--- src/rtl/trace_pkg.sv ---
// trace_pkg
// Shared definitions for the CPU commit-trace recorder: the packed entry
// layout, the word order used by the serializer and the serializer states.
// No ports; imported by trace_fifo and cpu_trace_buffer.
package trace_pkg;

    // Entry layout, MSB first: {pc, inst, rf_wena, rf_waddr, rf_wdata}
    localparam int TRACE_W   = 102;
    localparam int WDATA_LSB = 0;
    localparam int WADDR_LSB = 32;
    localparam int WENA_BIT  = 37;
    localparam int INST_LSB  = 38;
    localparam int PC_LSB    = 70;

    // Order in which the four words of an entry leave the serializer
    localparam logic [1:0] WORD_PC    = 2'd0;
    localparam logic [1:0] WORD_INST  = 2'd1;
    localparam logic [1:0] WORD_RF    = 2'd2;
    localparam logic [1:0] WORD_WDATA = 2'd3;

    typedef enum logic [2:0] {
        ST_IDLE,
        ST_W0,
        ST_W1,
        ST_W2,
        ST_W3
    } ser_state_t;

    function automatic logic [TRACE_W-1:0] pack_entry(
        input logic [31:0] pc,
        input logic [31:0] inst,
        input logic        wena,
        input logic [4:0]  waddr,
        input logic [31:0] wdata
    );
        return {pc, inst, wena, waddr, wdata};
    endfunction

    // The register-write word carries the enable in bit 31 and the
    // destination register in the low five bits.
    function automatic logic [31:0] entry_word(
        input logic [TRACE_W-1:0] entry,
        input logic [1:0]         idx
    );
        logic [31:0] word;
        case (idx)
            WORD_PC:   word = entry[PC_LSB +: 32];
            WORD_INST: word = entry[INST_LSB +: 32];
            WORD_RF:   word = {entry[WENA_BIT], 26'b0, entry[WADDR_LSB +: 5]};
            default:   word = entry[WDATA_LSB +: 32];
        endcase
        return word;
    endfunction

endpackage

--- src/rtl/trace_fifo.sv ---
// trace_fifo
// Synchronous FIFO with a combinational head (no read latency).
// Ports:
//   clk, rst      clock and asynchronous active-high reset
//   push, wdata   write an entry at the tail
//   pop           drop the head entry
//   rdata         current head entry
//   full, empty   occupancy == DEPTH / occupancy == 0
//   count         occupancy, ADDR_W+1 bits
// The owner never pushes into a full FIFO unless it pops in the same cycle,
// and never pops an empty one.
module trace_fifo
    import trace_pkg::*;
#(
    parameter int WIDTH  = TRACE_W,
    parameter int DEPTH  = 16,
    parameter int ADDR_W = 4
) (
    input  logic              clk,
    input  logic              rst,
    input  logic              push,
    input  logic              pop,
    input  logic [WIDTH-1:0]  wdata,
    output logic [WIDTH-1:0]  rdata,
    output logic              full,
    output logic              empty,
    output logic [ADDR_W:0]   count
);

    localparam logic [ADDR_W:0] FULL_COUNT = (ADDR_W + 1)'(DEPTH);

    logic [WIDTH-1:0]  mem [DEPTH];
    logic [ADDR_W-1:0] wptr;
    logic [ADDR_W-1:0] rptr;

    // Storage array; contents need no reset because occupancy gates reads.
    always_ff @(posedge clk) begin
        if (push) begin
            mem[wptr] <= wdata;
        end
    end

    // Pointers wrap naturally at DEPTH; a simultaneous push and pop leaves
    // the occupancy unchanged even when full, since the head is consumed
    // from the combinational read port in that same cycle.
    always_ff @(posedge clk or posedge rst) begin
        if (rst) begin
            wptr  <= '0;
            rptr  <= '0;
            count <= '0;
        end else begin
            if (push) begin
                wptr <= wptr + 1'b1;
            end
            if (pop) begin
                rptr <= rptr + 1'b1;
            end
            case ({push, pop})
                2'b10:   count <= count + 1'b1;
                2'b01:   count <= count - 1'b1;
                default: count <= count;
            endcase
        end
    end

    assign rdata = mem[rptr];
    assign full  = (count == FULL_COUNT);
    assign empty = (count == '0);

endmodule

--- src/rtl/cpu_trace_buffer.sv ---
// cpu_trace_buffer
// Captures one retiring-instruction record per enabled clock into a FIFO and
// streams each record out as four 32-bit words over a valid/ready interface.
// Ports:
//   clk, rst                     clock and asynchronous active-high reset
//   trace_en                     capture enable
//   pc, inst                     retiring instruction address and word
//   rf_wena, rf_waddr, rf_wdata  register-file write port
//   out_valid, out_ready         word handshake
//   out_data, out_last           word and end-of-entry marker
//   full, empty                  FIFO status
//   overflow, drop_count         sticky drop flag and saturating drop count
//   rec_count, done              accepted entries and record limit reached
module cpu_trace_buffer
    import trace_pkg::*;
#(
    parameter int          DEPTH       = 16,
    parameter int          ADDR_W      = 4,
    parameter logic [31:0] MAX_RECORDS = 32'h0000_0230
) (
    input  logic        clk,
    input  logic        rst,
    input  logic        trace_en,
    input  logic [31:0] pc,
    input  logic [31:0] inst,
    input  logic        rf_wena,
    input  logic [4:0]  rf_waddr,
    input  logic [31:0] rf_wdata,
    output logic        out_valid,
    input  logic        out_ready,
    output logic [31:0] out_data,
    output logic        out_last,
    output logic        full,
    output logic        empty,
    output logic        overflow,
    output logic [15:0] drop_count,
    output logic [31:0] rec_count,
    output logic        done
);

    localparam logic [ADDR_W:0] DEPTH_COUNT = (ADDR_W + 1)'(DEPTH);

    ser_state_t         state;
    ser_state_t         state_next;
    logic [TRACE_W-1:0] entry_q;
    logic [TRACE_W-1:0] head;
    logic [ADDR_W:0]    occupancy;
    logic               cap;
    logic               push_ok;
    logic               pop;
    logic [1:0]         word_idx;

    assign done    = (rec_count == MAX_RECORDS);
    assign cap     = trace_en && !done;
    assign push_ok = cap && ((occupancy < DEPTH_COUNT) || pop);

    trace_fifo #(
        .WIDTH  (TRACE_W),
        .DEPTH  (DEPTH),
        .ADDR_W (ADDR_W)
    ) u_fifo (
        .clk   (clk),
        .rst   (rst),
        .push  (push_ok),
        .pop   (pop),
        .wdata (pack_entry(pc, inst, rf_wena, rf_waddr, rf_wdata)),
        .rdata (head),
        .full  (full),
        .empty (empty),
        .count (occupancy)
    );

    // Accepted and dropped entries are counted here; once the record limit
    // is reached cap stays low, so neither counter moves again.
    always_ff @(posedge clk or posedge rst) begin
        if (rst) begin
            rec_count  <= '0;
            overflow   <= 1'b0;
            drop_count <= '0;
        end else begin
            if (push_ok) begin
                rec_count <= rec_count + 32'd1;
            end
            if (cap && !push_ok) begin
                overflow <= 1'b1;
                if (drop_count != 16'hFFFF) begin
                    drop_count <= drop_count + 16'd1;
                end
            end
        end
    end

    // Serializer state and the output entry register; the head entry is
    // copied out of the FIFO at the moment it is popped.
    always_ff @(posedge clk or posedge rst) begin
        if (rst) begin
            state   <= ST_IDLE;
            entry_q <= '0;
        end else begin
            state <= state_next;
            if (pop) begin
                entry_q <= head;
            end
        end
    end

    // Next-state logic. Pops happen only when loading a new entry: from IDLE
    // whenever data is waiting, or straight out of an accepted W3 so that
    // consecutive entries stream without a bubble.
    always_comb begin
        state_next = state;
        pop        = 1'b0;
        case (state)
            ST_IDLE: begin
                if (!empty) begin
                    pop        = 1'b1;
                    state_next = ST_W0;
                end
            end
            ST_W0: if (out_ready) state_next = ST_W1;
            ST_W1: if (out_ready) state_next = ST_W2;
            ST_W2: if (out_ready) state_next = ST_W3;
            ST_W3: begin
                if (out_ready) begin
                    if (!empty) begin
                        pop        = 1'b1;
                        state_next = ST_W0;
                    end else begin
                        state_next = ST_IDLE;
                    end
                end
            end
            default: state_next = ST_IDLE;
        endcase
    end

    // Outputs depend only on registered state, so they hold steady while
    // the consumer stalls.
    always_comb begin
        word_idx  = WORD_PC;
        out_valid = 1'b0;
        out_last  = 1'b0;
        out_data  = '0;
        case (state)
            ST_W0: word_idx = WORD_PC;
            ST_W1: word_idx = WORD_INST;
            ST_W2: word_idx = WORD_RF;
            ST_W3: word_idx = WORD_WDATA;
            default: word_idx = WORD_PC;
        endcase
        if (state != ST_IDLE) begin
            out_valid = 1'b1;
            out_data  = entry_word(entry_q, word_idx);
            out_last  = (state == ST_W3);
        end
    end

endmodule

--- config.mk ---
export PLATFORM = ihp-sg13g2
export DESIGN_NAME = cpu_trace_buffer
export DESIGN_NICKNAME = d
export VERILOG_FILES = /design/src/rtl/trace_pkg.sv /design/src/rtl/trace_fifo.sv /design/src/rtl/cpu_trace_buffer.sv
export SDC_FILE = /design/constraint.sdc
export NUM_CORES = 2
export LEC_CHECK = 0
export BUFFER_PORTS_ARGS = -buffer_cell sg13g2_buf_2
export CAP_MARGIN = 10
export CORE_UTILIZATION = 40
export DETAILED_ROUTE_END_ITERATION = 6
export SKIP_CTS_REPAIR_TIMING = 1
export SYNTH_ARGS = -nofsm -noshare
export SYNTH_HDL_FRONTEND = slang
export SYNTH_SLANG_ARGS = --single-unit
--- constraint.sdc ---
create_clock -name clk -period 6 [get_ports clk]
set_input_delay 1.5 -clock clk [delete_from_list [all_inputs] [get_ports clk]]
set_output_delay 1.5 -clock clk [all_outputs]
set_load 0.02 [all_outputs]
[Word-level counts from Yosys, hierarchy flattened]
Memory sizes are Yosys's and may differ from the RTL's. A register that Yosys moved wholly into a read port is not among the register bits.
Cells that the tools add are included.
Operators by class
  equality and inequality tests: 16
  $lt $le $gt $ge: 1
  $add $sub $neg: 6
  reduce and logical (&&, ||, !) cells: 13
  multiplexer cells: 18
Operators by type and width (number)
  $pmux 32 s3: 1
  $add 32x1->32 const B: 1
  $eq 32x10->1 const B: 1
  $mux 32: 1
  $add 16x1->16 const B: 1
  $ne 16x16->1 const B: 1
  $mux 3: 5
  $pmux 3 s5: 1
  $ne 2x2->1 const B: 5
  $pmux 5 s2: 1
  $add 4x1->4 const B: 2
  $mux 1: 7
  $eq 3x2->1 const B: 2
  $pmux 2 s3: 1
  $add 5x1->5 const B: 1
  $eq 5x5->1 const B: 1
  $logic_not 5->1: 1
  $lt 5x5->1 const B: 1
  $reduce_and 5->1: 1
  $sub 5x1->5 const B: 1
  $eq 2x1->1 const B: 2
  $eq 2x2->1 const B: 2
  $eq 3x1->1 const B: 1
  $eq 3x3->1 const B: 1
  other kinds (9): 12
Word-level totals
  output and inout port bits: 86
  bits in registers: 65
  word-level logic and storage cells: 62
  memory bits (writable): 1632
  input port bits: 106
  memories: 1
Memory list
  u_fifo.mem: words 16, bits a word 102, read ports 1, clocked after memory_dff 1, wr ports 1, RTL line trace_fifo.sv:32  | logic [WIDTH-1:0] mem [DEPTH];

[Depth between registers and ports, before layout]
  depth in word-level cells: 9
  depth in mapped cells: 12
  depth with buffers taken out: 6

[Cells and area by module]
A second synthesis with hierarchy kept.
Second synthesis, totals
  cells, all modules: 5789
  area total of the unflattened synthesis: 154696.3 um^2
By module, submodules not included
  trace_fifo: times used 1, area each 141703.0 um^2, cells each 5181, sequential area each 80586.6 um^2
  cpu_trace_buffer: times used 1, area each 12993.3 um^2, cells each 608, sequential area each 7544.3 um^2

[Least setup slack after synthesis]
Ideal clock, no wire load.
  kind: input to register
  start point: in trace_en
  end point: mem u_fifo.mem[12][100] (netlist name)
  stages on the path: 10
  data required time: 5.878 ns
  setup time: 0.122 ns
  path buffers: 5
  path slack: 3.379 ns
  data arrival time: 2.499 ns
  cell sequence: buf_4 -> inv_1 -> buf_4 -> nor3_2 -> nand3_1 -> nor3_1 -> buf_8 -> buf_16 -> buf_8 -> mux2_1
Between the ends
  word-level cells in the longest chain between the ends: 4
RTL lines
  start: declaration: RTL line cpu_trace_buffer.sv:23  | input logic trace_en,
  $logic_and 1x1->1: RTL line cpu_trace_buffer.sv:54  | assign cap = trace_en && !done;
  $logic_and 1x1->1: RTL line cpu_trace_buffer.sv:55  | assign push_ok = cap && ((occupancy < DEPTH_COUNT) || pop);
  $mux 1: RTL line trace_fifo.sv:38  | if (push) begin
  $mux 1 (implied by the code): RTL line trace_fifo.sv:39  | mem[wptr] <= wdata;
  end: declaration: RTL line trace_fifo.sv:32
Every way passes these cells.

[Worst setup path after layout]
  start point: reg state[1]
  end point: out out_data[15]
Between the ends
  word-level cells in the longest chain between the ends: 5
  elaborated cells on any way between the ends: 10
  those cells by class: eq/ne: 5; mux: 3; reduce/logical: 2
RTL lines
  start: declaration: RTL line cpu_trace_buffer.sv:43  | ser_state_t state;
  start signal: assignment: RTL line cpu_trace_buffer.sv:100  | state <= state_next;
  $eq 3x3->1 / $eq 3x2->1 (equally long branches): RTL line cpu_trace_buffer.sv:144  | case (state)
  $pmux 2 s3: RTL line cpu_trace_buffer.sv:144
  $eq 2x2->1 (tied with other cells): RTL line trace_pkg.sv:46  | case (idx)
  $pmux 32 s3: RTL line trace_pkg.sv:46
  $mux 32 *: RTL line cpu_trace_buffer.sv:151  | if (state != ST_IDLE) begin
  end: declaration: RTL line cpu_trace_buffer.sv:31  | output logic [31:0] out_data,
Every way passes the cells marked *; elsewhere a longest branch is shown, timed or not.

==> results.md <==
* First drt pass iteration count at 5
* Power Density at ~280 nW/µm²
* Crit-path slowest cell: nor2b_1
* First-pass GRT wire length at roughly 460 mm
* TAP cells at 0
* Sink Count at between 1500 and 2000
* Most frequent cells in the layout: 1907 x mux2_1, 1799 x dfrbpq_1, 1632 x tiehi, 773 x buf_1, 337 x buf_16
* Seq cells post-synth at 1799
* Initial antenna violation count at 9
* Final setup TNS at 0 ns
* Syn Area/Cell at between 20 and 30 µm²
* Max-fanout violation count at 1
* IO buf count at ~190
* Tmin final at 4.10 ns
* Area delta synth->final at 16.0%
* Hold_ws at 0.287 ns
* GRT Util Overall at 0.0916
* Vias in the first global route at about 55000
* Mapped Area at 155000 µm²
* Routed Antenna Nets at 0
* Vias per cell at 6.15
* Crit path arrival time at between 2 and 3 ns
* Vias after detailed routing at about 50000
* GPL Wtd Cong at around 0.49
* Final wirelength at between 300 and 400 mm
* Worst-margin pin slew at approximately 1.2 ns
* Final Hold Violating Endpoints at 0
* Pin count of the biggest net entering global routing at 17
* Hold Path Class: flip-flop to flip-flop
* DP Worst Slack at about 1.7 ns
* Number of cell rows at between 150 and 200
* # diodes at 0
* Root Buffer: buf_16
* Maxcap violations at 0
* Worst-Skew Late Latency at between 0.4 and 0.5 ns
* Worst path cell trace: nor2b_1, buf_1, buf_1, buf_1, buf_1, a22oi_1, o21ai_1, buf_2
* Status: finished, violations left
* Largest delay share family, worst path: buffers and inverters
* Violated checks: max-fanout violations
* Peak Freq at 0.244 GHz
* Static Leakage at 14200 nW
* Max-slew violations at 0
* Relative slew slack at 0.503
* Area of the die at 432000 µm²
* Synth warnings at 1
* Setup crit end kind: output port
* Detailed-route DRC error count at 0
* Initial Utilization at 0.402
* CP startpoint kind: flip-flop
* Mapped Cells at 5873
* Core area at between 300000 and 400000 µm²
* Share of layout cells above drive strength 1 at 0.0696
* Final WS setup at ~1.9 ns
* CTS tree: done
* Nets@finish at ~8200
* Reg clk slew, reported paths at 0.02 ns
* Most common cell after layout, fill and taps aside: mux2_1
* RSZ-0062 raised after global routing: no
* Top FF cell, synth: dfrbpq_1
* Max Clock Skew at ~0.018 ns
* WL/cell at 38.5 µm
* Clk buf depth at 4
* Hpwl dp at ~240 mm
* Die width at approximately 660 µm
* VDD IR max at approximately 3.6 mV
* Die span in y at between 600 and 700 µm
* Finish-stage setup viols at 0
* Kind of critical path: flip-flop to output port
* CP peak stage delay at 0.33 ns
* Core Util, Final at 0.467
* Synth unique cells at 37
* Worst-path fanout max at 8
* Period utilization at 0.683
* I/O pin total at ~190
* Data required, critical path at around 4.5 ns
* # H-tree levels at 6
* Seq/Total Area, Yosys at 0.569
* Num CTS Buffers at roughly 310
* Drt initial violations at about 2500
* CP most frequent cell: buf_1
* WP buf/inv at 5
* GRT overflow at 0
==> routing by layer <==
metal	part of all wire	track usage	routed length, µm
Metal5	0.00047	0	147
Metal4	0.020	0.00297	6380
Metal3	0.47	0.157	148000
Metal2	0.51	0.210	160000
==> Yosys cell counts, types with 35 or more instances <==
| cell type | n | area (µm²) |
|---|---|---|
| a21oi_1 | 210 | 1910 |
| a22oi_1 | 35 | 380 |
| buf_1 | 319 | 2320 |
| buf_16 | 75 | 3400 |
| buf_2 | 105 | 953 |
| buf_4 | 88 | 1280 |
| buf_8 | 84 | 1980 |
| dfrbpq_1 | 1799 | 88100 |
| inv_1 | 57 | 310 |
| mux2_1 | 1907 | 34600 |
| mux4_1 | 306 | 11700 |
| nand2_1 | 112 | 813 |
| nor2_1 | 273 | 1980 |
| nor3_1 | 132 | 1200 |
| o21ai_1 | 155 | 1410 |
==> cell type report <==
type                       count  area [µm²]
fill                       20881      206000
sequential                  1799       88100
multi-input combinational   3344       56500
clock buffer                 338       15300
tie                         1632       11800
timing repair buffer         992        7620
inverter                      58         321
clock inverter                 2        18.1
==> state kept, by name, indices dropped and copies added (netlist names) <==
signal	count
rec_count	32
u_fifo.count	5
u_fifo.mem	1632
state	3
u_fifo.wptr	4
u_fifo.rptr	4
drop_count	16
overflow	1
entry_q	102
==> tightest hold or removal path, stage by stage, from the launching register on <==
cell and delay (ns):
dfrbpq_1 0.17, inv_1 0.03, a21oi_1 0.05
==> cell families after synthesis <==
kind of cell,count (synthesis),synth area share
AO/OA/AOI/OAI,417,0.0254
XOR/XNOR,54,0.00506
buffers and inverters,729,0.0662
flip-flops,1799,0.569
multiplexers,2213,0.299
other,1,0.0000468
AND/OR/NAND/NOR,660,0.0359
==> final timing paths <==
kind	from	slack, ns	to	cells past startpoint
setup reg to reg	u_fifo.rptr[0]$_DFFE_PP0P_	2.89	entry_q[6]$_DFFE_PP0P_	10
setup / recovery	state[1]$_DFFE_PP0P_	1.90	out_data[15]	8
hold reg to reg	entry_q[87]$_DFFE_PP0P_	0.29	entry_q[87]$_DFFE_PP0P_	2
max in group asynchronous	rst	3.49	entry_q[68]$_DFFE_PP0P_	6
hold / removal	entry_q[87]$_DFFE_PP0P_	0.29	entry_q[87]$_DFFE_PP0P_	2
min in group asynchronous	rst	1.63	drop_count[9]$_DFFE_PP0P_	2
==> through the flow <==
stage | cells | total power [mW] | cell area, µm²
2_1_floorplan | 7504 | 34.1 | 167000
3_3_place_gp | 7825 | 37.5 | 164000
3_5_place_dp | 7825 | 37.8 | 164000
4_1_cts | 8165 | 50.0 | 180000
5_1_grt | 8165 | 51.7 | 180000
6_report | 8165 | 49.8 | 180000
==> report_power, final <==
part	internal [mW]	total (mW)	switching, mW
clock network	8.18	12.1	3.93
logic	6.85	12.7	5.80
registers	23.2	25.1	1.85
total	38.2	49.8	11.6
No activity file was read; power rests on OpenSTA's default activity.
